This run uses the IHP SG13G2 PDK with a modified .lib file. The gates' delay, capacitance and power values were changed, so the results differ from those of the original IHP SG13G2. The other PDK files (.lef, .gds, wire RC) are unchanged.

### src/rtl/multicycle_sequencer_pkg.sv
// Shared types for the RV32I multicycle sequencer: state encoding, datapath
// select enums, the decoder bundle and mcause codes.
package multicycle_sequencer_pkg;

  typedef enum logic [1:0] {FETCH, EXECUTE, MEM, TRAP} seq_state_t;

  typedef enum logic {MEM_RD_ADDR_SEL_PC, MEM_RD_ADDR_SEL_ALU_OUT} mem_rd_addr_sel_t;

  typedef enum logic [2:0] {
    MEM_ACCESS_SIZE_BYTE, MEM_ACCESS_SIZE_HALF, MEM_ACCESS_SIZE_WORD,
    MEM_ACCESS_SIZE_BYTE_U, MEM_ACCESS_SIZE_HALF_U
  } mem_access_size_t;

  typedef enum logic [1:0] {
    NEXT_PC_SEL_PC_PLUS_4, NEXT_PC_SEL_ALU_OUT, NEXT_PC_SEL_COND_BRANCH, NEXT_PC_SEL_TRAP_VECTOR
  } next_pc_sel_t;

  typedef enum logic [1:0] {
    REGFILE_IN_SEL_ALU_OUT, REGFILE_IN_SEL_MEM_RD, REGFILE_IN_SEL_PC_PLUS_4, REGFILE_IN_SEL_CSR_RD
  } regfile_in_sel_t;

  typedef enum logic [3:0] {
    ALU_OP_ADD, ALU_OP_SUB, ALU_OP_SLL, ALU_OP_SLT, ALU_OP_SLTU,
    ALU_OP_XOR, ALU_OP_SRL, ALU_OP_SRA, ALU_OP_OR, ALU_OP_AND
  } alu_op_t;

  typedef enum logic [1:0] {ALU_IN1_SEL_RS1, ALU_IN1_SEL_PC, ALU_IN1_SEL_ZERO} alu_in1_sel_t;
  typedef enum logic {ALU_IN2_SEL_RS2, ALU_IN2_SEL_IMM} alu_in2_sel_t;

  typedef enum logic [2:0] {
    COMPARE_UNIT_OP_EQ, COMPARE_UNIT_OP_NE, COMPARE_UNIT_OP_LT,
    COMPARE_UNIT_OP_GE, COMPARE_UNIT_OP_LTU, COMPARE_UNIT_OP_GEU
  } compare_unit_op_t;

  localparam logic [3:0] CAUSE_FETCH_FAULT = 4'd1;
  localparam logic [3:0] CAUSE_ILLEGAL     = 4'd2;
  localparam logic [3:0] CAUSE_BREAKPOINT  = 4'd3;
  localparam logic [3:0] CAUSE_LOAD_FAULT  = 4'd5;
  localparam logic [3:0] CAUSE_STORE_FAULT = 4'd7;
  localparam logic [3:0] CAUSE_ECALL_M     = 4'd11;

  typedef struct packed {
    next_pc_sel_t     next_pc_sel;
    regfile_in_sel_t  regfile_in_sel;
    alu_op_t          alu_op;
    alu_in1_sel_t     alu_in1_sel;
    alu_in2_sel_t     alu_in2_sel;
    compare_unit_op_t compare_unit_op;
    mem_access_size_t rd_size;
    mem_access_size_t wr_size;
    logic rf_we, csr_we, mem_we, is_load, is_store, illegal, ecall, ebreak;
  } dec_t;

  function automatic alu_op_t alu_op_from_f3(input logic [2:0] f3, input logic alt);
    case (f3)
      3'd0:    return alt ? ALU_OP_SUB : ALU_OP_ADD;
      3'd1:    return ALU_OP_SLL;
      3'd2:    return ALU_OP_SLT;
      3'd3:    return ALU_OP_SLTU;
      3'd4:    return ALU_OP_XOR;
      3'd5:    return alt ? ALU_OP_SRA : ALU_OP_SRL;
      3'd6:    return ALU_OP_OR;
      default: return ALU_OP_AND;
    endcase
  endfunction

endpackage

### src/rtl/multicycle_sequencer_if.sv
// Memory handshake bundle between the sequencer (master) and memory (slave).
interface multicycle_sequencer_if;
  import multicycle_sequencer_pkg::*;

  logic             mem_rd_req_o;
  logic             mem_wr_req_o;
  mem_rd_addr_sel_t mem_rd_addr_sel_o;
  mem_access_size_t mem_rd_size_o;
  mem_access_size_t mem_wr_size_o;
  logic             mem_rd_ready_i;
  logic             mem_wr_ready_i;

  modport master (
    output mem_rd_req_o, mem_wr_req_o, mem_rd_addr_sel_o, mem_rd_size_o, mem_wr_size_o,
    input  mem_rd_ready_i, mem_wr_ready_i
  );
  modport slave (
    input  mem_rd_req_o, mem_wr_req_o, mem_rd_addr_sel_o, mem_rd_size_o, mem_wr_size_o,
    output mem_rd_ready_i, mem_wr_ready_i
  );
endinterface

### src/rtl/multicycle_sequencer_instr_decoder.sv
// Combinational RV32I decoder: datapath selects plus raw write intents.
// Any illegal encoding has every side effect cleared so it can retire as a NOP.
module instr_decoder
  import multicycle_sequencer_pkg::*;
(
  input  logic [31:0] ir_i,
  output dec_t        dec_o
);
  logic [6:0] opc, f7;
  logic [2:0] f3;
  assign opc = ir_i[6:0];
  assign f3  = ir_i[14:12];
  assign f7  = ir_i[31:25];

  always_comb begin
    dec_o             = '0;
    dec_o.alu_in2_sel = ALU_IN2_SEL_IMM;
    dec_o.rd_size     = MEM_ACCESS_SIZE_WORD;
    dec_o.wr_size     = MEM_ACCESS_SIZE_WORD;
    case (opc)
      7'b0110111: begin dec_o.rf_we = 1'b1; dec_o.alu_in1_sel = ALU_IN1_SEL_ZERO; end
      7'b0010111: begin dec_o.rf_we = 1'b1; dec_o.alu_in1_sel = ALU_IN1_SEL_PC; end
      7'b1101111, 7'b1100111: begin
        dec_o.illegal        = (opc == 7'b1100111) && (f3 != 3'd0);
        dec_o.rf_we          = 1'b1;
        dec_o.alu_in1_sel    = (opc == 7'b1101111) ? ALU_IN1_SEL_PC : ALU_IN1_SEL_RS1;
        dec_o.regfile_in_sel = REGFILE_IN_SEL_PC_PLUS_4;
        dec_o.next_pc_sel    = NEXT_PC_SEL_ALU_OUT;
      end
      7'b1100011: begin
        dec_o.illegal         = (f3 == 3'd2) || (f3 == 3'd3);
        dec_o.alu_in1_sel     = ALU_IN1_SEL_PC;
        dec_o.next_pc_sel     = NEXT_PC_SEL_COND_BRANCH;
        dec_o.compare_unit_op = compare_unit_op_t'(f3[2] ? f3 - 3'd2 : f3);
      end
      7'b0000011: begin
        dec_o.illegal        = (f3 == 3'd3) || (f3 > 3'd5);
        dec_o.is_load        = 1'b1;
        dec_o.rf_we          = 1'b1;
        dec_o.regfile_in_sel = REGFILE_IN_SEL_MEM_RD;
        dec_o.rd_size        = f3[2] ? (f3[0] ? MEM_ACCESS_SIZE_HALF_U : MEM_ACCESS_SIZE_BYTE_U)
                                     : mem_access_size_t'({1'b0, f3[1:0]});
      end
      7'b0100011: begin
        dec_o.illegal  = f3 > 3'd2;
        dec_o.is_store = 1'b1;
        dec_o.mem_we   = 1'b1;
        dec_o.wr_size  = mem_access_size_t'({1'b0, f3[1:0]});
      end
      7'b0010011: begin
        dec_o.illegal = ((f3 == 3'd1) && (f7 != 7'd0)) ||
                        ((f3 == 3'd5) && ((f7 & 7'b1011111) != 7'd0));
        dec_o.rf_we   = 1'b1;
        dec_o.alu_op  = alu_op_from_f3(f3, (f3 == 3'd5) && f7[5]);
      end
      7'b0110011: begin
        dec_o.illegal     = ((f7 & 7'b1011111) != 7'd0) || (f7[5] && (f3 != 3'd0) && (f3 != 3'd5));
        dec_o.rf_we       = 1'b1;
        dec_o.alu_in2_sel = ALU_IN2_SEL_RS2;
        dec_o.alu_op      = alu_op_from_f3(f3, f7[5]);
      end
      7'b0001111: dec_o.illegal = f3 > 3'd1;
      7'b1110011: begin
        if (f3 == 3'd0) begin
          dec_o.ecall   = ir_i == 32'h0000_0073;
          dec_o.ebreak  = ir_i == 32'h0010_0073;
          dec_o.illegal = !(dec_o.ecall || dec_o.ebreak);
        end else if (f3 == 3'd4) begin
          dec_o.illegal = 1'b1;
        end else begin
          dec_o.rf_we          = 1'b1;
          dec_o.csr_we         = 1'b1;
          dec_o.regfile_in_sel = REGFILE_IN_SEL_CSR_RD;
        end
      end
      default: dec_o.illegal = 1'b1;
    endcase
    if (dec_o.illegal) begin
      dec_o.rf_we       = 1'b0;
      dec_o.csr_we      = 1'b0;
      dec_o.mem_we      = 1'b0;
      dec_o.is_load     = 1'b0;
      dec_o.is_store    = 1'b0;
      dec_o.next_pc_sel = NEXT_PC_SEL_PC_PLUS_4;
    end
  end
endmodule

### src/rtl/multicycle_sequencer.sv
// RV32I multicycle FETCH/EXECUTE/MEM/TRAP sequencer with variable-latency
// memory handshake, bus timeout faults and state-gated decoder strobes.
module multicycle_sequencer
  import multicycle_sequencer_pkg::*;
#(
  parameter int unsigned MEM_TIMEOUT = 16,
  parameter bit          TRAP_EN     = 1'b1
)(
  input  logic                     clk_i,
  input  logic                     reset_ni,
  input  logic [31:0]              ir_i,
  multicycle_sequencer_if.master   mem,
  output logic                     pc_we_o,
  output logic                     ir_we_o,
  output logic                     regfile_we_o,
  output logic                     csr_we_o,
  output next_pc_sel_t             next_pc_sel_o,
  output regfile_in_sel_t          regfile_in_sel_o,
  output alu_op_t                  alu_op_o,
  output alu_in1_sel_t             alu_in1_sel_o,
  output alu_in2_sel_t             alu_in2_sel_o,
  output compare_unit_op_t         compare_unit_op_o,
  output logic                     trap_o,
  output logic [3:0]               trap_cause_o,
  output logic                     instret_o
);
  localparam int unsigned COUNT_W = (MEM_TIMEOUT > 0) ? $clog2(MEM_TIMEOUT + 1) : 1;
  localparam logic [COUNT_W-1:0] LAST_WAIT = COUNT_W'((MEM_TIMEOUT > 0) ? MEM_TIMEOUT - 1 : 0);

  seq_state_t         state_q, state_d;
  logic [COUNT_W-1:0] cnt_q, cnt_d;
  logic [3:0]         cause_q, cause_d;
  logic               expired, mem_ready;
  dec_t               dec;

  instr_decoder u_dec (.ir_i(ir_i), .dec_o(dec));

  assign regfile_in_sel_o  = dec.regfile_in_sel;
  assign alu_op_o          = dec.alu_op;
  assign alu_in1_sel_o     = dec.alu_in1_sel;
  assign alu_in2_sel_o     = dec.alu_in2_sel;
  assign compare_unit_op_o = dec.compare_unit_op;
  assign mem.mem_rd_size_o = dec.rd_size;
  assign mem.mem_wr_size_o = dec.wr_size;
  assign trap_cause_o      = cause_q;

  // Expiry only matters when ready is still low; ready in that cycle wins.
  assign expired = (MEM_TIMEOUT > 0) && TRAP_EN && (cnt_q == LAST_WAIT);

  always_ff @(posedge clk_i) begin
    if (!reset_ni) begin
      state_q <= FETCH;
      cnt_q   <= '0;
      cause_q <= '0;
    end else begin
      state_q <= state_d;
      cnt_q   <= cnt_d;
      cause_q <= cause_d;
    end
  end

  always_comb begin
    state_d               = state_q;
    cause_d               = cause_q;
    mem_ready             = 1'b0;
    mem.mem_rd_req_o      = 1'b0;
    mem.mem_wr_req_o      = 1'b0;
    mem.mem_rd_addr_sel_o = MEM_RD_ADDR_SEL_PC;
    pc_we_o               = 1'b0;
    ir_we_o               = 1'b0;
    regfile_we_o          = 1'b0;
    csr_we_o              = 1'b0;
    trap_o                = 1'b0;
    instret_o             = 1'b0;
    next_pc_sel_o         = dec.next_pc_sel;
    unique case (state_q)
      FETCH: begin
        mem.mem_rd_req_o = 1'b1;
        if (mem.mem_rd_ready_i) begin
          ir_we_o = 1'b1;
          state_d = EXECUTE;
        end else if (expired) begin
          state_d = TRAP;
          cause_d = CAUSE_FETCH_FAULT;
        end
      end
      EXECUTE: begin
        if (TRAP_EN && (dec.illegal || dec.ecall || dec.ebreak)) begin
          state_d = TRAP;
          cause_d = dec.illegal ? CAUSE_ILLEGAL : (dec.ecall ? CAUSE_ECALL_M : CAUSE_BREAKPOINT);
        end else if (dec.is_load || dec.is_store) begin
          state_d = MEM;
        end else begin
          pc_we_o      = 1'b1;
          regfile_we_o = dec.rf_we;
          csr_we_o     = dec.csr_we;
          instret_o    = 1'b1;
          state_d      = FETCH;
        end
      end
      MEM: begin
        mem.mem_rd_req_o = dec.is_load;
        mem.mem_wr_req_o = dec.mem_we;
        if (dec.is_load) mem.mem_rd_addr_sel_o = MEM_RD_ADDR_SEL_ALU_OUT;
        mem_ready = dec.is_load ? mem.mem_rd_ready_i : mem.mem_wr_ready_i;
        if (mem_ready) begin
          pc_we_o      = 1'b1;
          regfile_we_o = dec.is_load;
          instret_o    = 1'b1;
          state_d      = FETCH;
        end else if (expired) begin
          state_d = TRAP;
          cause_d = dec.is_load ? CAUSE_LOAD_FAULT : CAUSE_STORE_FAULT;
        end
      end
      TRAP: begin
        pc_we_o       = 1'b1;
        next_pc_sel_o = NEXT_PC_SEL_TRAP_VECTOR;
        trap_o        = 1'b1;
        state_d       = FETCH;
      end
      default: state_d = FETCH;
    endcase
    cnt_d = (state_d != state_q) ? '0 : cnt_q + COUNT_W'(1);
    // Reset drops every request and strobe in the same cycle, not one edge later.
    if (!reset_ni) begin
      mem.mem_rd_req_o = 1'b0;
      mem.mem_wr_req_o = 1'b0;
      pc_we_o          = 1'b0;
      ir_we_o          = 1'b0;
      regfile_we_o     = 1'b0;
      csr_we_o         = 1'b0;
      trap_o           = 1'b0;
      instret_o        = 1'b0;
    end
  end
endmodule

### src/flat_wrapper.sv
// flat-port wrapper written by rule: the top's interface ports become plain ports
module multicycle_sequencer_flat import multicycle_sequencer_pkg::*;
#(
  parameter int unsigned MEM_TIMEOUT = 16,
  parameter bit          TRAP_EN     = 1'b1
)
  (clk_i, reset_ni, ir_i, pc_we_o, ir_we_o, regfile_we_o, csr_we_o, next_pc_sel_o, regfile_in_sel_o, alu_op_o, alu_in1_sel_o, alu_in2_sel_o, compare_unit_op_o, trap_o, trap_cause_o, instret_o, mem_mem_rd_req_o, mem_mem_wr_req_o, mem_mem_rd_addr_sel_o, mem_mem_rd_size_o, mem_mem_wr_size_o, mem_mem_rd_ready_i, mem_mem_wr_ready_i);
  multicycle_sequencer_if mem_i ();
  input  logic clk_i;
  input  logic reset_ni;
  input  logic [31:0] ir_i;
  output logic pc_we_o;
  output logic ir_we_o;
  output logic regfile_we_o;
  output logic csr_we_o;
  output next_pc_sel_t next_pc_sel_o;
  output regfile_in_sel_t regfile_in_sel_o;
  output alu_op_t alu_op_o;
  output alu_in1_sel_t alu_in1_sel_o;
  output alu_in2_sel_t alu_in2_sel_o;
  output compare_unit_op_t compare_unit_op_o;
  output logic trap_o;
  output logic [3:0] trap_cause_o;
  output logic instret_o;
  output wire logic [$bits(mem_i.mem_rd_req_o)-1:0] mem_mem_rd_req_o;
  output wire logic [$bits(mem_i.mem_wr_req_o)-1:0] mem_mem_wr_req_o;
  output wire logic [$bits(mem_i.mem_rd_addr_sel_o)-1:0] mem_mem_rd_addr_sel_o;
  output wire logic [$bits(mem_i.mem_rd_size_o)-1:0] mem_mem_rd_size_o;
  output wire logic [$bits(mem_i.mem_wr_size_o)-1:0] mem_mem_wr_size_o;
  input wire logic [$bits(mem_i.mem_rd_ready_i)-1:0] mem_mem_rd_ready_i;
  input wire logic [$bits(mem_i.mem_wr_ready_i)-1:0] mem_mem_wr_ready_i;
  assign mem_mem_rd_req_o = mem_i.mem_rd_req_o;
  assign mem_mem_wr_req_o = mem_i.mem_wr_req_o;
  assign mem_mem_rd_addr_sel_o = mem_i.mem_rd_addr_sel_o;
  assign mem_mem_rd_size_o = mem_i.mem_rd_size_o;
  assign mem_mem_wr_size_o = mem_i.mem_wr_size_o;
  assign mem_i.mem_rd_ready_i = mem_mem_rd_ready_i;
  assign mem_i.mem_wr_ready_i = mem_mem_wr_ready_i;
  multicycle_sequencer #(.MEM_TIMEOUT(MEM_TIMEOUT), .TRAP_EN(TRAP_EN)) u_core (.clk_i(clk_i), .reset_ni(reset_ni), .ir_i(ir_i), .mem(mem_i), .pc_we_o(pc_we_o), .ir_we_o(ir_we_o), .regfile_we_o(regfile_we_o), .csr_we_o(csr_we_o), .next_pc_sel_o(next_pc_sel_o), .regfile_in_sel_o(regfile_in_sel_o), .alu_op_o(alu_op_o), .alu_in1_sel_o(alu_in1_sel_o), .alu_in2_sel_o(alu_in2_sel_o), .compare_unit_op_o(compare_unit_op_o), .trap_o(trap_o), .trap_cause_o(trap_cause_o), .instret_o(instret_o));
endmodule
### config.mk
export PLATFORM = ihp-sg13g2
export DESIGN_NAME = multicycle_sequencer_flat
export DESIGN_NICKNAME = d
export VERILOG_FILES = /design/src/rtl/multicycle_sequencer_pkg.sv /design/src/rtl/multicycle_sequencer_if.sv /design/src/rtl/multicycle_sequencer_instr_decoder.sv /design/src/rtl/multicycle_sequencer.sv /design/src/flat_wrapper.sv
export SDC_FILE = /design/constraint.sdc
export NUM_CORES = 1
export LEC_CHECK = 0
export BUFFER_PORTS_ARGS = -buffer_cell sg13g2_buf_1
export CAP_MARGIN = 25
export CORE_UTILIZATION = 45
export CTS_BUF_LIST = sg13g2_buf_8
export DETAILED_ROUTE_END_ITERATION = 8
export LIB_FILES = /design/modified/sg13g2_stdcell_typ_1p20V_25C.lib
export PLACE_DENSITY = 0.74
export REMOVE_ABC_BUFFERS = 1
export SETUP_SLACK_MARGIN = 0.4
export SLEW_MARGIN = 20
export SYNTH_ARGS = -nofsm -noshare
export SYNTH_HDL_FRONTEND = slang
export SYNTH_HIERARCHICAL = 1
export SYNTH_SLANG_ARGS = --single-unit
### constraint.sdc
create_clock -name clk_i -period 1.02 [get_ports clk_i]
set_input_delay 0 -clock clk_i [delete_from_list [all_inputs] [get_ports clk_i]]
set_output_delay 0 -clock clk_i [all_outputs]
set_load 0.02 [all_outputs]
### ihp-sg13g2_excerpts/config.mk
# Excerpt of ihp-sg13g2/config.mk
# The design's config.mk overrides what is set with ?=.
export DONT_USE_CELLS += \
sg13g2_lgcp_1 \
sg13g2_sighold \
sg13g2_slgcp_1 \
sg13g2_dfrbp_2
export IO_PLACER_V ?= Metal2
export IO_PLACER_H ?= Metal3
export MIN_ROUTING_LAYER    ?= Metal2
export MAX_ROUTING_LAYER    ?= Metal5
### ihp-sg13g2_excerpts/tech.lef
# Excerpt of ihp-sg13g2/lef/sg13g2_tech.lef
LAYER Metal2
  TYPE ROUTING ;
  DIRECTION VERTICAL ;
  PITCH 0.48 ;
  WIDTH 0.20 ;
END Metal2
LAYER Metal3
  TYPE ROUTING ;
  DIRECTION HORIZONTAL ;
  PITCH 0.42 ;
  WIDTH 0.20 ;
END Metal3
LAYER Metal4
  TYPE ROUTING ;
  DIRECTION VERTICAL ;
  PITCH 0.48 ;
  WIDTH 0.20 ;
END Metal4
LAYER Metal5
  TYPE ROUTING ;
  DIRECTION HORIZONTAL ;
  PITCH 0.42 ;
  WIDTH 0.20 ;
END Metal5
# Excerpt of ihp-sg13g2/lef/sg13g2_stdcell.lef
SITE CoreSite
  CLASS CORE ;
  SIZE 0.48 BY 3.78 ;
END CoreSite
### ihp-sg13g2_excerpts/setRC.tcl
# Excerpt of ihp-sg13g2/setRC.tcl
# kohm/um and pF/um, for estimates until the routed wires are extracted.
set_layer_rc -layer Metal2 -resistance 2.53519E-03 -capacitance 1.69121E-04
set_layer_rc -layer Metal3 -resistance 1.54329E-03 -capacitance 1.82832E-04
set_layer_rc -layer Metal4 -resistance 6.31424E-04 -capacitance 1.66454E-04
set_layer_rc -layer Metal5 -resistance 6.84051E-04 -capacitance 8.57431E-05
set_wire_rc -signal -resistance 2.07259E-03 -capacitance 1.73072E-04
set_wire_rc -clock -resistance 2.48603E-03 -capacitance 1.44812E-04
### ihp-sg13g2_excerpts/modified/cells.lib
/* Modified .lib (not the original IHP SG13G2 values) */
/* An excerpt, not the whole library; the values are the modified ones that the flow read. Cells:
   for some kinds of gate, the type with the most total area after synthesis of the first run. Some
   cells of the worst setup path after layout of the first run are included. Some of that path's
   arcs have their delay table, with only the index points near the path's slews and loads. Further
   tables are examples, with their first few index points only. Everything else is left out. */
/* /design/modified/sg13g2_stdcell_typ_1p20V_25C.lib (modified) */
library (sg13g2_stdcell_typ_1p20V_25C) {
  delay_model : table_lookup;
  capacitive_load_unit (1,pf);
  leakage_power_unit : "1pW";
  time_unit : "1ns";
  voltage_unit : "1V";
  nom_voltage : 1.2;
  power_lut_template (POWER_7x7ds1) {
    variable_1 : input_transition_time;
    variable_2 : total_output_net_capacitance;
  }
  lu_table_template (TIMING_DELAY_7x7ds1) {
    variable_1 : input_net_transition;
    variable_2 : total_output_net_capacitance;
  }
  power_lut_template (passive_POWER_7x1ds1) {
    variable_1 : input_transition_time;
  }
  cell (sg13g2_a21oi_1) {
    area : 9.072;
    cell_leakage_power : 152.254;
    pin (Y) {
      direction : "output";
      function : "!((A1*A2)+B1)";
      timing () {
        related_pin : "A1";
        timing_sense : negative_unate;
        timing_type : combinational;
        cell_rise (TIMING_DELAY_7x7ds1) {
          index_1 ("0.0186, 0.0966");
          index_2 ("0.001, 0.0234");
          values ( \
            "0.0356518, 0.135814", \
            "0.0552123, 0.160483" \
          );
        }
      }
    }
    pin (A1) {
      direction : "input";
      capacitance : 0.00204947;
      rise_capacitance : 0.00203043;
      fall_capacitance : 0.00206851;
    }
    pin (A2) {
      direction : "input";
      capacitance : 0.00207365;
      rise_capacitance : 0.00210516;
      fall_capacitance : 0.00204215;
    }
    pin (B1) {
      direction : "input";
      capacitance : 0.00195724;
      rise_capacitance : 0.00200518;
      fall_capacitance : 0.0019093;
    }
  }
  cell (sg13g2_and2_1) {
    area : 9.072;
    cell_leakage_power : 268.34;
    pin (X) {
      direction : "output";
      function : "(A*B)";
    }
    pin (A) {
      direction : "input";
      capacitance : 0.00231373;
      rise_capacitance : 0.00231538;
      fall_capacitance : 0.00231207;
    }
    pin (B) {
      direction : "input";
      capacitance : 0.00230787;
      rise_capacitance : 0.00235644;
      fall_capacitance : 0.00225929;
    }
  }
  cell (sg13g2_and4_1) {
    area : 14.5152;
    pin (X) {
      direction : "output";
      function : "(A*B*C*D)";
      timing () {
        related_pin : "B";
        timing_sense : positive_unate;
        timing_type : combinational;
        cell_rise (TIMING_DELAY_7x7ds1) {
          index_1 ("0.0186, 0.0966");
          index_2 ("0.001, 0.0234");
          values ( \
            "0.0880323, 0.14545", \
            "0.108362, 0.165976" \
          );
        }
      }
    }
    pin (A) {
      direction : "input";
      capacitance : 0.00215649;
      rise_capacitance : 0.00214432;
      fall_capacitance : 0.00216866;
    }
    pin (B) {
      direction : "input";
      capacitance : 0.00227117;
      rise_capacitance : 0.00230254;
      fall_capacitance : 0.00223979;
    }
    pin (C) {
      direction : "input";
      capacitance : 0.00226698;
      rise_capacitance : 0.00230682;
      fall_capacitance : 0.00222714;
    }
    pin (D) {
      direction : "input";
      capacitance : 0.00227423;
      rise_capacitance : 0.00232266;
      fall_capacitance : 0.00222579;
    }
  }
  cell (sg13g2_buf_1) {
    area : 7.2576;
    pin (X) {
      direction : "output";
      function : "A";
      timing () {
        related_pin : "A";
        timing_sense : positive_unate;
        timing_type : combinational;
        cell_fall (TIMING_DELAY_7x7ds1) {
          index_1 ("0.0186, 0.0966");
          index_2 ("0.001, 0.0234");
          values ( \
            "0.0484824, 0.0992597", \
            "0.0786428, 0.130765" \
          );
        }
      }
    }
    pin (A) {
      direction : "input";
      capacitance : 0.0014712;
      rise_capacitance : 0.00149027;
      fall_capacitance : 0.00145213;
    }
  }
  cell (sg13g2_buf_8) {
    area : 23.5872;
    cell_leakage_power : 664.982;
    pin (X) {
      direction : "output";
      function : "A";
      internal_power () {
        related_pin : "A";
        rise_power (POWER_7x7ds1) {
          index_1 ("0.0186, 0.0966");
          index_2 ("0.001, 0.1872");
          values ( \
            "0.0295248, 0.0329015", \
            "0.0289432, 0.0312798" \
          );
        }
      }
    }
    pin (A) {
      direction : "input";
      capacitance : 0.00556776;
      rise_capacitance : 0.00566075;
      fall_capacitance : 0.00547477;
    }
  }
  cell (sg13g2_dfrbpq_1) {
    area : 48.9888;
    cell_leakage_power : 1000.61;
    pin (Q) {
      direction : "output";
      function : "IQ";
      timing () {
        related_pin : "CLK";
        timing_sense : non_unate;
        timing_type : rising_edge;
        cell_rise (TIMING_DELAY_7x7ds1) {
          index_1 ("0.0186, 0.0966");
          index_2 ("0.001, 0.0234");
          values ( \
            "0.104729, 0.148443", \
            "0.129902, 0.174" \
          );
        }
      }
    }
    pin (CLK) {
      direction : "input";
      capacitance : 0.00196647;
      rise_capacitance : 0.00210824;
      fall_capacitance : 0.00180108;
      internal_power () {
        rise_power (passive_POWER_7x1ds1) {
          index_1 ("0.0186, 0.0966, 0.174");
          values ( \
            "0.00695948, 0.00671611, 0.00673275" \
          );
        }
      }
    }
    pin (D) {
      direction : "input";
      capacitance : 0.00100793;
      rise_capacitance : 0.00100077;
      fall_capacitance : 0.0010151;
    }
    pin (RESET_B) {
      direction : "input";
      capacitance : 0.00361153;
      rise_capacitance : 0.00361858;
      fall_capacitance : 0.00360565;
    }
    ff (IQ,IQN) {
      clear : "RESET_B'";
      clocked_on : "CLK";
      next_state : "D";
    }
  }
  cell (sg13g2_inv_1) {
    area : 5.4432;
    cell_leakage_power : 88.8345;
    pin (Y) {
      direction : "output";
      function : "!(A)";
      timing () {
        related_pin : "A";
        timing_sense : negative_unate;
        timing_type : combinational;
        cell_rise (TIMING_DELAY_7x7ds1) {
          index_1 ("0.0186, 0.0966, 0.174");
          index_2 ("0.001, 0.0234");
          values ( \
            "0.0191252, 0.0789541", \
            "0.0370451, 0.118462", \
            "0.0459971, 0.149758" \
          );
        }
      }
    }
    pin (A) {
      direction : "input";
      capacitance : 0.00197854;
      rise_capacitance : 0.00201425;
      fall_capacitance : 0.00194284;
    }
  }
  cell (sg13g2_mux2_1) {
    area : 18.144;
    cell_leakage_power : 344.875;
    pin (X) {
      direction : "output";
      function : "(!S*A0)+(S*A1)";
      timing () {
        related_pin : "A0";
        timing_sense : positive_unate;
        timing_type : combinational;
        cell_rise (TIMING_DELAY_7x7ds1) {
          index_1 ("0.0186, 0.0966");
          index_2 ("0.001, 0.0234");
          values ( \
            "0.0451022, 0.0854183", \
            "0.0653764, 0.105882" \
          );
        }
      }
    }
    pin (A0) {
      direction : "input";
      capacitance : 0.00228005;
      rise_capacitance : 0.00231487;
      fall_capacitance : 0.00224523;
    }
    pin (A1) {
      direction : "input";
      capacitance : 0.00236538;
      rise_capacitance : 0.00240006;
      fall_capacitance : 0.0023307;
    }
    pin (S) {
      direction : "input";
      capacitance : 0.00414125;
      rise_capacitance : 0.0041792;
      fall_capacitance : 0.0041033;
    }
  }
  cell (sg13g2_nand2_1) {
    area : 7.2576;
    cell_leakage_power : 152.742;
    pin (Y) {
      direction : "output";
      function : "!(A*B)";
    }
    pin (A) {
      direction : "input";
      capacitance : 0.00187585;
      rise_capacitance : 0.00190297;
      fall_capacitance : 0.00184874;
    }
    pin (B) {
      direction : "input";
      capacitance : 0.00193578;
      rise_capacitance : 0.00201242;
      fall_capacitance : 0.00185913;
    }
  }
  cell (sg13g2_nand4_1) {
    area : 10.8864;
    pin (Y) {
      direction : "output";
      function : "!(A*B*C*D)";
      timing () {
        related_pin : "A";
        timing_sense : negative_unate;
        timing_type : combinational;
        cell_fall (TIMING_DELAY_7x7ds1) {
          index_1 ("0.0186, 0.0966, 0.174");
          index_2 ("0.001, 0.0234");
          values ( \
            "0.0439995, 0.181882", \
            "0.0641285, 0.207516", \
            "0.0783113, 0.233114" \
          );
        }
      }
    }
    pin (A) {
      direction : "input";
      capacitance : 0.00186617;
      rise_capacitance : 0.00188661;
      fall_capacitance : 0.00184573;
    }
    pin (B) {
      direction : "input";
      capacitance : 0.00195672;
      rise_capacitance : 0.00201954;
      fall_capacitance : 0.0018939;
    }
    pin (C) {
      direction : "input";
      capacitance : 0.0019689;
      rise_capacitance : 0.00203997;
      fall_capacitance : 0.00189782;
    }
    pin (D) {
      direction : "input";
      capacitance : 0.00194957;
      rise_capacitance : 0.00202883;
      fall_capacitance : 0.00187032;
    }
  }
  cell (sg13g2_nor2_1) {
    area : 7.2576;
    cell_leakage_power : 108.63;
    pin (Y) {
      direction : "output";
      function : "!(A+B)";
      internal_power () {
        related_pin : "B";
        rise_power (POWER_7x7ds1) {
          index_1 ("0.0186, 0.0966, 0.174");
          index_2 ("0.001, 0.0234, 0.039");
          values ( \
            "0.00113793, 0.00135076, 0.00135204", \
            "0.00109543, 0.00122173, 0.00123982", \
            "0.00117393, 0.00121046, 0.00122016" \
          );
        }
      }
    }
    pin (A) {
      direction : "input";
      capacitance : 0.00297987;
      rise_capacitance : 0.00295194;
      fall_capacitance : 0.0030078;
    }
    pin (B) {
      direction : "input";
      capacitance : 0.00286068;
      rise_capacitance : 0.00293291;
      fall_capacitance : 0.00278843;
    }
  }
  cell (sg13g2_nor3_2) {
    area : 16.3296;
    pin (Y) {
      direction : "output";
      function : "!(A+B+C)";
      timing () {
        related_pin : "C";
        timing_sense : negative_unate;
        timing_type : combinational;
        cell_rise (TIMING_DELAY_7x7ds1) {
          index_1 ("0.0186, 0.0966");
          index_2 ("0.001, 0.0468");
          values ( \
            "0.023149, 0.126763", \
            "0.0347637, 0.14142" \
          );
        }
      }
    }
    pin (A) {
      direction : "input";
      capacitance : 0.0056445;
      rise_capacitance : 0.00558003;
      fall_capacitance : 0.00570896;
    }
    pin (B) {
      direction : "input";
      capacitance : 0.00563676;
      rise_capacitance : 0.00563515;
      fall_capacitance : 0.00563837;
    }
    pin (C) {
      direction : "input";
      capacitance : 0.00546041;
      rise_capacitance : 0.00562829;
      fall_capacitance : 0.00529253;
    }
  }
  cell (sg13g2_o21ai_1) {
    area : 9.072;
    cell_leakage_power : 125.374;
    pin (Y) {
      direction : "output";
      function : "!((A1+A2)*B1)";
      timing () {
        related_pin : "A1";
        timing_sense : negative_unate;
        timing_type : combinational;
        cell_rise (TIMING_DELAY_7x7ds1) {
          index_1 ("0.0186, 0.0966, 0.174");
          index_2 ("0.001, 0.0234");
          values ( \
            "0.0407733, 0.136412", \
            "0.0581625, 0.15618", \
            "0.0694692, 0.173097" \
          );
        }
      }
    }
    pin (A1) {
      direction : "input";
      capacitance : 0.00313554;
      rise_capacitance : 0.00322169;
      fall_capacitance : 0.0030494;
    }
    pin (A2) {
      direction : "input";
      capacitance : 0.00310676;
      rise_capacitance : 0.00328061;
      fall_capacitance : 0.0029329;
    }
    pin (B1) {
      direction : "input";
      capacitance : 0.00298496;
      rise_capacitance : 0.00306865;
      fall_capacitance : 0.00290127;
    }
  }
  cell (sg13g2_or2_1) {
    area : 9.072;
    cell_leakage_power : 163.151;
    pin (X) {
      direction : "output";
      function : "(A+B)";
    }
    pin (A) {
      direction : "input";
      capacitance : 0.00219719;
      rise_capacitance : 0.00218878;
      fall_capacitance : 0.00220559;
    }
    pin (B) {
      direction : "input";
      capacitance : 0.00204444;
      rise_capacitance : 0.00209057;
      fall_capacitance : 0.00199829;
    }
  }
  cell (sg13g2_or3_1) {
    area : 12.7008;
    pin (X) {
      direction : "output";
      function : "(A+B+C)";
      timing () {
        related_pin : "C";
        timing_sense : positive_unate;
        timing_type : combinational;
        cell_fall (TIMING_DELAY_7x7ds1) {
          index_1 ("0.0186, 0.0966");
          index_2 ("0.001, 0.0234, 0.039");
          values ( \
            "0.0585728, 0.0974272, 0.117399", \
            "0.0734786, 0.112672, 0.132486" \
          );
        }
      }
    }
    pin (A) {
      direction : "input";
      capacitance : 0.00230886;
      rise_capacitance : 0.00231828;
      fall_capacitance : 0.00229946;
    }
    pin (B) {
      direction : "input";
      capacitance : 0.00224959;
      rise_capacitance : 0.0022823;
      fall_capacitance : 0.00221688;
    }
    pin (C) {
      direction : "input";
      capacitance : 0.00213874;
      rise_capacitance : 0.00222446;
      fall_capacitance : 0.00205303;
    }
  }
  cell (sg13g2_tiehi) {
    area : 7.2576;
    cell_leakage_power : 98.7124;
    pin (L_HI) {
      direction : "output";
      function : "1";
    }
  }
  cell (sg13g2_xnor2_1) {
    area : 14.5152;
    cell_leakage_power : 216.191;
    pin (Y) {
      direction : "output";
      function : "!(A^B)";
      timing () {
        related_pin : "A";
        timing_sense : non_unate;
        timing_type : combinational;
        cell_rise (TIMING_DELAY_7x7ds1) {
          index_1 ("0.0186, 0.0966, 0.174");
          index_2 ("0.001, 0.0234");
          values ( \
            "0.0456927, 0.156589", \
            "0.0688278, 0.18361", \
            "0.0831996, 0.206948" \
          );
        }
      }
    }
    pin (A) {
      direction : "input";
      capacitance : 0.00489096;
      rise_capacitance : 0.00491983;
      fall_capacitance : 0.00486208;
    }
    pin (B) {
      direction : "input";
      capacitance : 0.00442683;
      rise_capacitance : 0.00444536;
      fall_capacitance : 0.0044083;
    }
  }
}
# results with the modified .lib
After elaboration in Yosys (flattened, before gate mapping)
Index checks and enable logic that the tools add are counted.
{ "classes": {"add_sub_neg": 2, "n_mul": 0, "div_mod_pow": 0, "magnitude_cmp": 3, "eq_ne": 30, "shift": 0, "n_mux": 75, "bitwise_logic": 1, "reduce_logical": 27} }
{ "op_table": {"columns": ["operator", "n"], "rows": [
  ["4-bit case mux with 7 select lines", 2],
  ["1-bit 2-to-1 mux", 35],
  ["32-bit by 21-bit equality test with 1-bit output, second input constant", 1],
  ["32-bit by 7-bit equality test with 1-bit output, second input constant", 1],
  ["7-bit equality test, second input constant", 4],
  ["4-bit 2-to-1 mux", 7],
  ["2-bit 2-to-1 mux", 13],
  ["7-bit by 6-bit equality test with 1-bit output, second input constant", 3],
  ["3-bit 2-to-1 mux", 5],
  ["7-bit by 5-bit equality test with 1-bit output, second input constant", 2],
  ["7-bit nonzero test", 2],
  ["2-bit case mux with 3 select lines", 2],
  ["4-bit case mux with 3 select lines", 1],
  ["3-bit equality test, second input constant", 3],
  ["1-bit case mux with 9 select lines", 1],
  ["1-bit logical OR", 8],
  ["1-bit case mux with 2 select lines", 4],
  ["2-bit case mux with 4 select lines", 1],
  ["4-bit case mux with 2 select lines", 1],
  ["2-bit OR reduction", 4],
  ["7-bit by 2-bit equality test with 1-bit output, second input constant", 1],
  ["7-bit by 4-bit equality test with 1-bit output, second input constant", 1],
  ["7-bit OR reduction", 1],
  ["3-bit by 2-bit equality test with 1-bit output, second input constant", 2],
  ["23 further kinds", 33]
]} }
{ "word_totals": {"register_bits": 11, "latchBits": 0, "mem_bits_rw": 0, "romBits": 0, "input_bits": 36, "output_inout_bits": 33, "word_cells": 141, "memories": 0} }

Logic depth before layout (Yosys ltp)
Gate-level depths: netlist of the first run.
{ "logic_depth": {"word_depth": 12, "mapped_depth": 12} }

Cells and area by module
Netlist of the first run, hierarchy kept.
{ "modules_own_cells": {"columns": ["module", "instances", "cells_per_inst", "area_each_um2", "seq_area_each_um2"], "rows": [
  ["multicycle_sequencer", 1, 85, 1271.8, 538.9],
  ["instr_decoder", 1, 124, 1262.7, 0.0]
]} }

Worst setup path before layout of the first run
Ideal clock, no wire load.
{ "synth_path": {"path_kind": "input to register", "start": "input port ir_i[1]", "end": "register u_core.cause_q[1], in the netlist u_core/trap_cause_o[1]", "setup_time_ns": 0.087, "arrival_ns": 0.731, "slack_ns": 0.202, "cell_stages": 11, "n_path_buf": 2, "cell_sequence": "and2_1 buf_8 nand3_1 nand3b_1 nand4_1 buf_4 nor2_1 nor2b_1 mux2_1 nand2b_2 a221oi_1"} }
{ "synth_lines": {"columns": ["element", "line_no", "source"], "rows": [
  ["start, declared", "flat_wrapper.sv:11", "input logic [31:0] ir_i;"],
  ["end signal, assigned", "multicycle_sequencer.sv:58", "cause_q <= cause_d;"],
  ["end, declared", "multicycle_sequencer.sv:32", "logic [3:0] cause_q, cause_d;"]
]} }

Use of the excerpt's cells after synthesis of the first run
{ "synth_cell_usage": {"columns": ["cell_type", "n", "area_um2"], "rows": [
  ["dfrbpq_1", 11, 538.9],
  ["nor2_1", 32, 232.2],
  ["buf_8", 6, 141.5],
  ["nand2_1", 17, 123.4],
  ["and2_1", 11, 99.8],
  ["a21oi_1", 8, 72.6],
  ["o21ai_1", 8, 72.6],
  ["nand4_1", 6, 65.3],
  ["inv_1", 11, 59.9],
  ["or2_1", 5, 45.4],
  ["xnor2_1", 3, 43.5],
  ["or3_1", 3, 38.1],
  ["mux2_1", 2, 36.3],
  ["buf_1", 4, 29.0],
  ["nor3_2", 1, 16.3],
  ["and4_1", 1, 14.5],
  ["tiehi", 1, 7.3],
  ["other types (21)", 79, 897.9],
  ["all cells", 209, 2534.5]
]} }

Slew, load and delay along the final worst setup path of the first run
Loads are pin plus wire capacitance. Wire resistance can move a delay away from a plain table lookup.
{ "layout_launch": {"path_kind": "input to output", "input_arrival_ns": 0.0000} }
{ "layout_path_arcs": {"columns": ["cell_type", "pins", "edge_in_out", "wire_delay_in_ns", "in_slew_ns", "fanout", "load_pF", "arc_delay_ns"], "rows": [
  ["buf_1", "A to X", "fall to fall", 0.0000, 0.0000, 1, 0.0066, 0.0539],
  ["nor4_2", "B to Y", "fall to rise", 0.0000, 0.0268, 1, 0.0028, 0.0599],
  ["nand4_1", "D to Y", "rise to fall", 0.0000, 0.0435, 2, 0.0106, 0.1293],
  ["o21ai_1", "A1 to Y", "fall to rise", 0.0002, 0.1146, 1, 0.0045, 0.0765],
  ["nand4_1", "A to Y", "rise to fall", 0.0000, 0.0528, 2, 0.0085, 0.1000],
  ["or4_1", "A to X", "fall to fall", 0.0001, 0.0986, 2, 0.0084, 0.1257],
  ["or3_1", "C to X", "fall to fall", 0.0001, 0.0299, 2, 0.0173, 0.0888],
  ["nor3_2", "C to Y", "fall to rise", 0.0003, 0.0407, 5, 0.0180, 0.0650],
  ["and4_1", "B to X", "rise to rise", 0.0002, 0.0719, 1, 0.0069, 0.1170],
  ["buf_8", "A to X", "rise to rise", 0.0000, 0.0369, 1, 0.0288, 0.0694]
]} }
{ "layout_capture": {"arrival_ns": 0.8873, "t_required_ns": 1.0200, "slack_ns": 0.1327} }

# results with the modified .lib
==> impl_metrics.py, run 1 <==
metrics = {
    "critical_path": {
        "critPathArrivalTime_ps": 890,
        "worstReg2RegEnd": "u_core/state_q[1]$_SDFF_PN0_",
        "setup.worst_path.class": "input port to output pin",
        "worst_reg2reg_path_startpoint": "u_core/cnt_q[0]$_SDFF_PP0_",
        "cell_depth_of_the_worst_flop_to_flop_path": 3,
        "endpoint_class_of_the_critical_path": "output pin",
        "reg2reg_slack_ps": 380,
        "worstPathRequired_ps": 1020,
        "worstSetupStartpointType": "input port",
        "crit_path_max_fanout": 5,
    },
    "flow_run": {
        "max_cap_viol_count": 0,
    },
    "logic_synthesis": {
        "synth_seq_area_share_pct": 21.3,
        "yosys-mux-area-fraction_pct": 1.43,
        "synthesized_area_fraction_occupied_by_and_or_nand_nor_cells_pct": 51.9,
        "post_synth.cell_area_avg_um2": 12.1,
        "synth_top_cells_by_area": "dfrbpq_1 (21%), nor2_1 (9.2%), buf_8 (5.6%)",
        "postSynthRegisterBits": 11,
        "xor_xnor_share_of_the_synthesized_area_pct": 2.86,
        "synthesis.instances": 209,
        "ys_warn_count": 5,
        "synth_compound_gate_area_share_pct": 10.1,
        "number_of_library_cell_types_mapped_by_synthesis": 38,
        "synthDominantCellAreaShare_pct": 21.3,
        "syn_area_um2": 2530,
        "yosysTopAreaCell": "dfrbpq_1",
        "synth_comb_area_leader": "simple AND/OR/NAND/NOR gates",
    },
    "sta": {
        "final.setup_skew_ps": 1.10,
        "transition_time_at_the_pin_with_the_least_slew_margin_ps": 185,
        "timing.setup.tns_ps": 0,
        "fmax_ghz": 1.13,
        "setup_repair_after_global_routing_missed_its_margin": "yes",
        "whs_ps": 36.5,
        "finalMaxSlewViolations": 0,
        "fanout_violations": 0,
        "post-route-period-util_pct": 87.0,
        "worst_slew_margin_rel_pct": 92.6,
        "period_minus_slack_ps": 887,
        "setup_viol": 0,
        "hold_violations_final": 0,
    },
    "route": {
        "drtAntennaViolNets": 0,
        "drt_wl_cell_um": 23.8,
        "drt_pass1_iterations": 4,
        "drt-initial-drc-count": 143,
        "detail_route.drc_violations": 0,
        "routed-wl-metal3_mm": 2.81,
        "finalWirelength_mm": 7.58,
        "vias_after_detailed_routing": 1823,
        "length_of_routed_metal4_wiring_um": 486,
        "metal2_length_mm": 4.29,
        "detail_route.vias_per_cell": 5.73,
    },
    "layout": {
        "fillers": 256,
        "final_common_cell": "buf_1",
        "layout_common_cells": "buf_1 (65), nor2_1 (28), buf_8 (26)",
        "antenna_diode_count": 0,
        "drive_above_1_share_pct": 25.2,
        "final_nets": 355,
        "final_cells": 318,
        "area_growth_pct": 53.3,
    },
    "clock_network": {
        "ctsLongestPathBuffers": 2,
        "tritoncts": "built",
        "ctsHtreeMaxLevel": 1,
        "hold_buffers": 0,
        "cts_sinks": 11,
        "clockRootBuffer": "buf_8",
        "total_cts_buffers": 3,
        "insertion_delay_ps": 110,
        "clk_pin_slew_ps": 20,
    },
    "floorplan": {
        "die_area_um2": 12100,
        "fp.dieH_um": 110,
        "chipWidth_um": 110,
        "tapCellCount": 0,
        "floorplan.rows": 19,
        "initial_utilization_pct": 47.4,
        "core-area_um2": 5340,
        "design.portCount": 69,
    },
    "power": {
        "vdd_drop_max_v": 0.00203,
        "power.static_leakage_nw": 184,
        "fin_total_pwr_mw": 0.941,
        "power.density_cell_area_nw_per_um2": 242,
    },
    "grt": {
        "grt_antenna_before_repair": 0,
        "globalRouteOverflowTotal": 0,
        "grt_max_degree": 9,
        "grt_first_pass_wirelength_mm": 11.1,
        "first_global_vias": 1799,
        "global_route.usage.total_pct": 8.02,
    },
    "placement": {
        "buffer_ports.inserted": 67,
        "hpwl_mm": 5.69,
        "place_congestion": 0.554,
        "numPlacedInstances": 296,
    },
    "hold_path": {
        "worstHoldPathCells": 3,
        "worst_hold_path_type": "input port to flop",
        "hold_critical_path_endpoint": "u_core/trap_cause_o[3]$_SDFFE_PN0P_",
        "hold_path_startpoint": "reset_ni",
    },
    "outcome": {
        "outcome": "completed",
    },
}
power breakdown:
group	switching (mW)	total [mW]	internal (mW)
Clock	0.0861	0.261	0.175
Sequential	0.0102	0.393	0.383
Combinational	0.156	0.287	0.131
Total	0.252	0.941	0.689
registers in the layout, indices dropped and copies added (netlist names):
signal and flops:
u_core/state_q 2, u_core/cnt_q 5, u_core/trap_cause_o 4
worst max path at each step:
stage | to | from | depth (start not counted)
global placement | csr_we_o | ir_i[15] | 10
CTS | csr_we_o | ir_i[9] | 10
floorplan | u_core/trap_cause_o[2]$_SDFFE_PN0P_ | ir_i[8] | 9
global route | instret_o | ir_i[23] | 11
detailed placement | csr_we_o | ir_i[15] | 10
finish | csr_we_o | ir_i[9] | 10
synth_stat cells, drive strengths merged:
cell    count
a21o        1
a21oi       8
a221oi      3
a22oi       5
and2       11
and3        5
and4        1
buf        16
dfrbpq     11
inv        11
mux2        2
nand2      17
nand2b      9
nand3      12
nand3b      3
nand4       6
nor2       33
nor2b       9
nor3        6
nor4       13
o21ai       8
or2         6
or3         3
or4         3
tiehi       1
tielo       1
xnor2       3
xor2        2
per-stage QoR:
| stage | setup slack (ps) | cell area (um2) | util (%) |
|---|---|---|---|
| 2_1_floorplan | 207 | 2370 | - |
| 3_5_place_dp | 0.484 | 3050 | 57.0 |
| 6_report | 133 | 3890 | 72.7 |
| 5_1_grt | 75.0 | 3890 | 72.7 |
| 4_1_cts | 170 | 3500 | 65.4 |
| 3_3_place_gp | 59.3 | 3050 | 57.0 |
layer usage:
metal / GRT usage (%) / vias to the layer above / part of all wire (%)
Metal3: 11.4 / 78 / 37
Metal4: 0.119 / 0 / 6.4
Metal5: 0 / - / 0
Metal1: - / 937 / -
Metal2: 22.0 / 808 / 57
critical path, cell delays in order:
cell and delay (ps):
buf_1 50, nor4_2 60, nand4_1 130, o21ai_1 80, nand4_1 100, or4_1 130, or3_1 90, nor3_2 70
and4_1 120, buf_8 70
layout make-up:
| class | instances | area (um2) | area share [%] |
|---|---|---|---|
| tie | 12 | 87.1 | 2.24 |
| timing repair buffer | 111 | 1330 | 34.3 |
| multi-input combinational | 169 | 1790 | 46.0 |
| sequential | 11 | 539 | 13.9 |
| clock inverter | 1 | 5.44 | 0.140 |
| clock buffer | 3 | 70.8 | 1.82 |
| inverter | 11 | 65.3 | 1.68 |
timing repair:
action | 4_1_cts | 5_1_grt
setup buffers | 10 | 8
setup endpoints to repair | 21 | 30
resized for setup | 44 | 51
pin swaps | 19 | 10
logic make-up after synthesis:
family,Yosys count
AND/OR/NAND/NOR,137
buffers and inverters,27
AO/OA/AOI/OAI,25
flip-flops,11
XOR/XNOR,5
multiplexers,2
other,2
Note: power is estimated with default switching activity, not from simulation.
==> run 2, diff against run 1 <==
PLACE_DENSITY = 0.73   (was 0.74)
SKIP_LAST_GASP = 1   (was unset)
# results with the modified .lib
==> run 2 against run 1 <==
Compared with the run above: global-route usage down 0.13 points; die area unchanged; combinational power down 13%; sequential cell count unchanged; non-clock buffer count down 11; cell count down 3.5%; sequential power about the same; clock-buffer cell count unchanged; via count down 2.4%.
==> impl_metrics.py, run 2 (synthesis results as in run 1) <==
metrics = {
    "grt": {
        "grt_max_degree": 9,
        "grt_first_pass_wirelength_mm": 10.8,
        "globalRouteOverflowTotal": 0,
        "first_global_vias": 1744,
        "global_route.usage.total_pct": 7.89,
        "grt_antenna_before_repair": 0,
    },
    "sta": {
        "hold_violations_final": 0,
        "transition_time_at_the_pin_with_the_least_slew_margin_ps": 181,
        "finalMaxSlewViolations": 0,
        "final.setup_skew_ps": 0.573,
        "post-route-period-util_pct": 82.2,
        "setup_repair_after_global_routing_missed_its_margin": "yes",
        "worst_slew_margin_rel_pct": 92.8,
        "fmax_ghz": 1.19,
        "fanout_violations": 0,
        "timing.setup.tns_ps": 0,
        "period_minus_slack_ps": 838,
        "setup_viol": 0,
    },
    "clock_network": {
        "ctsLongestPathBuffers": 2,
        "insertion_delay_ps": 110,
        "total_cts_buffers": 3,
        "cts_sinks": 11,
        "hold_buffers": 0,
        "ctsHtreeMaxLevel": 1,
        "clk_pin_slew_ps": 20,
        "clockRootBuffer": "buf_8",
        "tritoncts": "built",
    },
    "layout": {
        "largest_register_ff_count": 5,
        "antenna_diode_count": 0,
        "final_common_cell": "buf_1",
        "layout_common_cells": "buf_1 (68), nor2_1 (30), buf_2 (17)",
        "area_growth_pct": 40.9,
        "fillers": 282,
        "top_register": "u_core/cnt_q",
        "final_nets": 344,
        "drive_above_1_share_pct": 19.5,
    },
    "power": {
        "power.static_leakage_nw": 207,
        "power.density_cell_area_nw_per_um2": 252,
        "vdd_drop_max_v": 0.00197,
        "fin_total_pwr_mw": 0.900,
    },
    "floorplan": {
        "chipWidth_um": 110,
        "tapCellCount": 0,
        "initial_utilization_pct": 47.4,
        "fp.dieH_um": 110,
        "die_area_um2": 12100,
        "design.portCount": 69,
        "floorplan.rows": 19,
        "core-area_um2": 5340,
    },
    "critical_path": {
        "setup.worst_path.class": "input port to output pin",
        "critical_path.max_stage_delay_ps": 110,
        "worstPathRequired_ps": 1020,
        "worst_setup_path_startpoint": "ir_i[24]",
        "worstSetupEndpoint": "instret_o",
        "cell_depth_of_the_worst_flop_to_flop_path": 3,
        "worst_reg2reg_path_startpoint": "u_core/cnt_q[0]$_SDFF_PP0_",
        "worstReg2RegEnd": "u_core/state_q[1]$_SDFF_PN0_",
        "crit_slowest_cell": "nand4_1",
        "worstSetupStartpointType": "input port",
        "reg2reg_slack_ps": 380,
        "crit_path_max_fanout": 4,
        "cell_breakdown_of_the_critical_path": "buf_8 -> nor4_2 -> nand4_1 -> o21ai_1 -> nand4_1 -> buf_2 -> nor2_2 -> mux2_1 -> and2_1 -> a22oi_1 -> nor2_1 -> buf_8",
        "endpoint_class_of_the_critical_path": "output pin",
        "critPathArrivalTime_ps": 840,
    },
    "route": {
        "drt_wl_cell_um": 22.6,
        "vias_after_detailed_routing": 1779,
        "drt_pass1_iterations": 4,
        "drt-initial-drc-count": 143,
        "detail_route.drc_violations": 0,
        "detail_route.vias_per_cell": 5.79,
        "finalWirelength_mm": 6.93,
        "drtAntennaViolNets": 0,
    },
    "placement": {
        "buffer_ports.inserted": 67,
        "hpwl_mm": 5.44,
        "place_congestion": 0.561,
    },
    "hold_path": {
        "worst_hold_path_type": "input port to flop",
    },
    "flow_run": {
        "max_cap_viol_count": 0,
    },
    "outcome": {
        "outcome": "completed",
    },
}
-- run 2: power breakdown --
group / total, mW / switching [mW] / internal (mW)
logic: 0.249 / 0.146 / 0.103
clock network: 0.259 / 0.0842 / 0.175
registers: 0.392 / 0.00934 / 0.383
-- run 2: metrics by stage --
stage | util (%) | std cells | instance area [um2] | hold slack (ps) | worst slack, ps
global route | 66.9 | 307 | 3570 | 34.8 | 92.2
detailed placement | 55.8 | 287 | 2980 | 146 | 10.5
floorplan | - | 203 | 2370 | 32.2 | 207
finish | 66.9 | 307 | 3570 | 37.4 | 182
global placement | 55.8 | 287 | 2980 | 143 | 48.0
CTS | 64.3 | 303 | 3440 | 29.7 | 197
-- run 2: how the worst min path moves through the flow --
stage / depth (start not counted) / slack (ps) / to / startpoint
2_1_floorplan: 1 / 30 / mem_mem_wr_size_o[0] / ir_i[6]
3_3_place_gp: 3 / 140 / u_core/trap_cause_o[3]$_SDFFE_PN0P_ / reset_ni
3_5_place_dp: 3 / 150 / u_core/trap_cause_o[3]$_SDFFE_PN0P_ / reset_ni
4_1_cts: 3 / 30 / u_core/trap_cause_o[3]$_SDFFE_PN0P_ / reset_ni
5_1_grt: 3 / 30 / u_core/trap_cause_o[3]$_SDFFE_PN0P_ / reset_ni
6_report: 3 / 40 / u_core/trap_cause_o[3]$_SDFFE_PN0P_ / reset_ni
-- run 2: metal layers --
| metal | wire length, um | track usage [%] | vias up |
|---|---|---|---|
| Metal3 | 2760 | 11.2 | 81 |
| Metal4 | 421 | 0.159 | 0 |
| Metal1 | - | - | 910 |
| Metal5 | 0 | 0 | - |
| Metal2 | 3740 | 21.7 | 788 |
-- run 2: final cells by class --
cell class | count | area (um2) | area share (%)
tie | 12 | 87.1 | 2.44
clock buffer | 3 | 70.8 | 1.98
timing repair buffer | 100 | 1050 | 29.3
inverter | 11 | 61.7 | 1.73
multi-input combinational | 169 | 1760 | 49.4
clock inverter | 1 | 5.44 | 0.152
sequential | 11 | 539 | 15.1
-- run 2: timing repair --
item                                    4_1_cts  5_1_grt
endpoints found under the setup margin       20       25
resized for setup                            42       20
setup buffers                                12        4
hold endpoints to repair                      0        0
pin swaps                                    18       13
-- run 2: critical path: cells and delay by family --
| family | cells | cell delay (ps) |
|---|---|---|
| simple gates | 6 | 400 |
| buf+inv | 3 | 210 |
| compound gates | 2 | 120 |
| mux | 1 | 110 |
==> run 3, diff against run 2 <==
clock period = 0.85 ns   (was 1.02 ns; I/O delays follow)
# results with the modified .lib
==> run 3 against run 2 <==
Compared with the run above: the flow now finishes with violations (negative setup slack); register-to-register slack worse by 300 ps; worst hold slack better by 30 ps; via count is 46% higher; cell area is 39% higher; first-iteration DRC count is 120% higher; sequential share of layout area is 4.2 points lower; cell count is 18% higher; clock power is 22% higher; largest cell class is now non-clock buffers.
==> impl_metrics.py, run 3 (synthesis results as in run 1) <==
metrics = {
    "sta": {
        "setup_viol": 17,
        "post-route-period-util_pct": 117,
        "fmax_ghz": 1.00,
        "final.setup_skew_ps": 0.874,
        "fanout_violations": 0,
        "hold_violations_final": 0,
        "period_minus_slack_ps": 996,
        "finalMaxSlewViolations": 0,
        "worst_slew_margin_rel_pct": 90.7,
        "setup_repair_after_global_routing_missed_its_margin": "yes",
        "transition_time_at_the_pin_with_the_least_slew_margin_ps": 232,
        "finalWorstSetupSlack_ps": -146,
        "timing.setup.tns_ps": -1360,
    },
    "grt": {
        "globalRouteOverflowTotal": 0,
        "grt_max_degree": 8,
        "grt_first_pass_wirelength_mm": 15.0,
        "grt_antenna_before_repair": 0,
        "global_route.usage.total_pct": 11.1,
        "first_global_vias": 2118,
    },
    "placement": {
        "dpl_cell_area_um2": 3310,
        "numPlacedInstances": 332,
        "hpwl_mm": 5.79,
        "place_congestion": 0.551,
        "buffer_ports.inserted": 67,
    },
    "critical_path": {
        "worstReg2RegEnd": "u_core/state_q[1]$_SDFF_PN0_",
        "worstSetupStartpointType": "input port",
        "worst_reg2reg_path_startpoint": "u_core/cnt_q[0]$_SDFF_PP0_",
        "crit_slowest_cell": "a221oi_1",
        "critical_path.max_stage_delay_ps": 160,
        "timing.critical_path.mode_cell": "nand4_1",
        "endpoint_class_of_the_critical_path": "flop",
        "critPathArrivalTime_ps": 1000,
        "cell_breakdown_of_the_critical_path": "buf_1 -> nor4_2 -> nand4_1 -> o21ai_1 -> nand4_1 -> buf_2 -> nor2_2 -> mux2_1 -> inv_1 -> a21oi_1 -> a221oi_1",
        "worstPathRequired_ps": 860,
        "cell_depth_of_the_worst_flop_to_flop_path": 3,
        "reg2reg_slack_ps": 80,
        "crit_path_max_fanout": 4,
        "setup.worst_path.class": "input port to flop",
    },
    "floorplan": {
        "fp.dieH_um": 110,
        "initial_utilization_pct": 47.4,
        "core-area_um2": 5340,
        "chipWidth_um": 110,
        "floorplan.rows": 19,
        "tapCellCount": 0,
        "die_area_um2": 12100,
        "design.portCount": 69,
    },
    "route": {
        "finalWirelength_mm": 13.0,
        "detail_route.vias_per_cell": 7.18,
        "detail_route.drc_violations": 0,
        "drtAntennaViolNets": 0,
        "vias_after_detailed_routing": 2605,
        "drt_wl_cell_um": 35.9,
        "drt-initial-drc-count": 316,
        "drt_pass1_iterations": 4,
    },
    "clock_network": {
        "insertion_delay_ps": 110,
        "clockRootBuffer": "buf_8",
        "cts_sinks": 11,
        "ctsHtreeMaxLevel": 1,
        "total_cts_buffers": 3,
        "ctsLongestPathBuffers": 2,
        "clk_pin_slew_ps": 20,
        "tritoncts": "built",
    },
    "layout": {
        "largest_register_ff_count": 5,
        "final_common_cell": "buf_1",
        "top_register": "u_core/cnt_q",
        "final_cells": 363,
        "postLayoutCellArea_um2": 4970,
        "drive_above_1_share_pct": 36.6,
        "final_core_utilization_pct": 93.0,
        "final_nets": 400,
        "layout_common_cells": "buf_1 (79), buf_8 (49), buf_2 (20)",
        "area_growth_pct": 96.0,
        "antenna_diode_count": 0,
    },
    "power": {
        "power.density_cell_area_nw_per_um2": 269,
        "vdd_drop_max_v": 0.00505,
        "power.static_leakage_nw": 119,
        "fin_total_pwr_mw": 1.34,
    },
    "hold_path": {
        "hold_critical_path_endpoint": "u_core/trap_cause_o[3]$_SDFFE_PN0P_",
        "worstHoldPathCells": 3,
        "worst_hold_path_type": "input port to flop",
        "hold_path_startpoint": "reset_ni",
    },
    "outcome": {
        "outcome": "complete, but fails checks",
        "violated_checks": "negative setup slack",
    },
    "flow_run": {
        "max_cap_viol_count": 0,
    },
}
run 3: cell types whose count changed in the layout (fill, tap and decap cells not counted), sizes merged:
cell  previous run  this run
buf            103       159
run 3: metal layers:
| metal | share of wire, % | up-vias | GRT usage [%] | routed length (um) |
|---|---|---|---|---|
| Metal5 | 0.38 | - | 0 | 49 |
| Metal4 | 20 | 14 | 1.91 | 2660 |
| Metal3 | 35 | 344 | 13.2 | 4570 |
| Metal2 | 44 | 1224 | 32.0 | 5730 |
| Metal1 | - | 1023 | - | - |
run 3: final cells by class:
cell class                      instances  area (um2)
Clock buffer                            3        70.8
Tie cell                               12        87.1
Fill cell                             111         376
Sequential cell                        11         541
Inverter                               11        78.0
Timing Repair Buffer                  156        2310
Clock inverter                          1        5.44
Multi-Input combinational cell        169        1880
run 3: timing repair:
action | CTS | global route
hold buffers | 0 | 0
endpoints found under the setup margin | 39 | 39
resized for setup | 125 | 62
pin swaps | 35 | 17
endpoints found under the hold margin | 0 | 0
setup buffers | 22 | 5
cloned | 0 | 0
run 3: power by group:
| group | switching [mW] | internal, mW |
|---|---|---|
| sequential | 0.0138 | 0.460 |
| combinational | 0.279 | 0.268 |
| clock | 0.106 | 0.210 |
| total | 0.398 | 0.939 |
run 3: worst max path at each step:
stage | start | end | slack (ps)
finish | ir_i[16] | u_core/state_q[1]$_SDFF_PN0_ | -150
global route | ir_i[16] | u_core/state_q[1]$_SDFF_PN0_ | -210
CTS | ir_i[23] | instret_o | 20
detailed placement | ir_i[14] | u_core/state_q[1]$_SDFF_PN0_ | -120
global placement | ir_i[6] | u_core/state_q[1]$_SDFF_PN0_ | -80
floorplan | ir_i[8] | u_core/trap_cause_o[2]$_SDFFE_PN0P_ | 40
run 3: stage by stage:
step           hold slack (ps)  setup WS, ps
2_1_floorplan             32.2          37.1
3_3_place_gp               159         -84.3
3_5_place_dp               166          -118
4_1_cts                   53.4          22.5
5_1_grt                   76.6          -209
6_report                  67.7          -146
run 3: worst max-delay path: cells and delay by family:
kind | cells | cell delay (ps)
simple gates | 4 | 340
compound gates | 3 | 310
mux | 1 | 120
buf+inv | 3 | 230
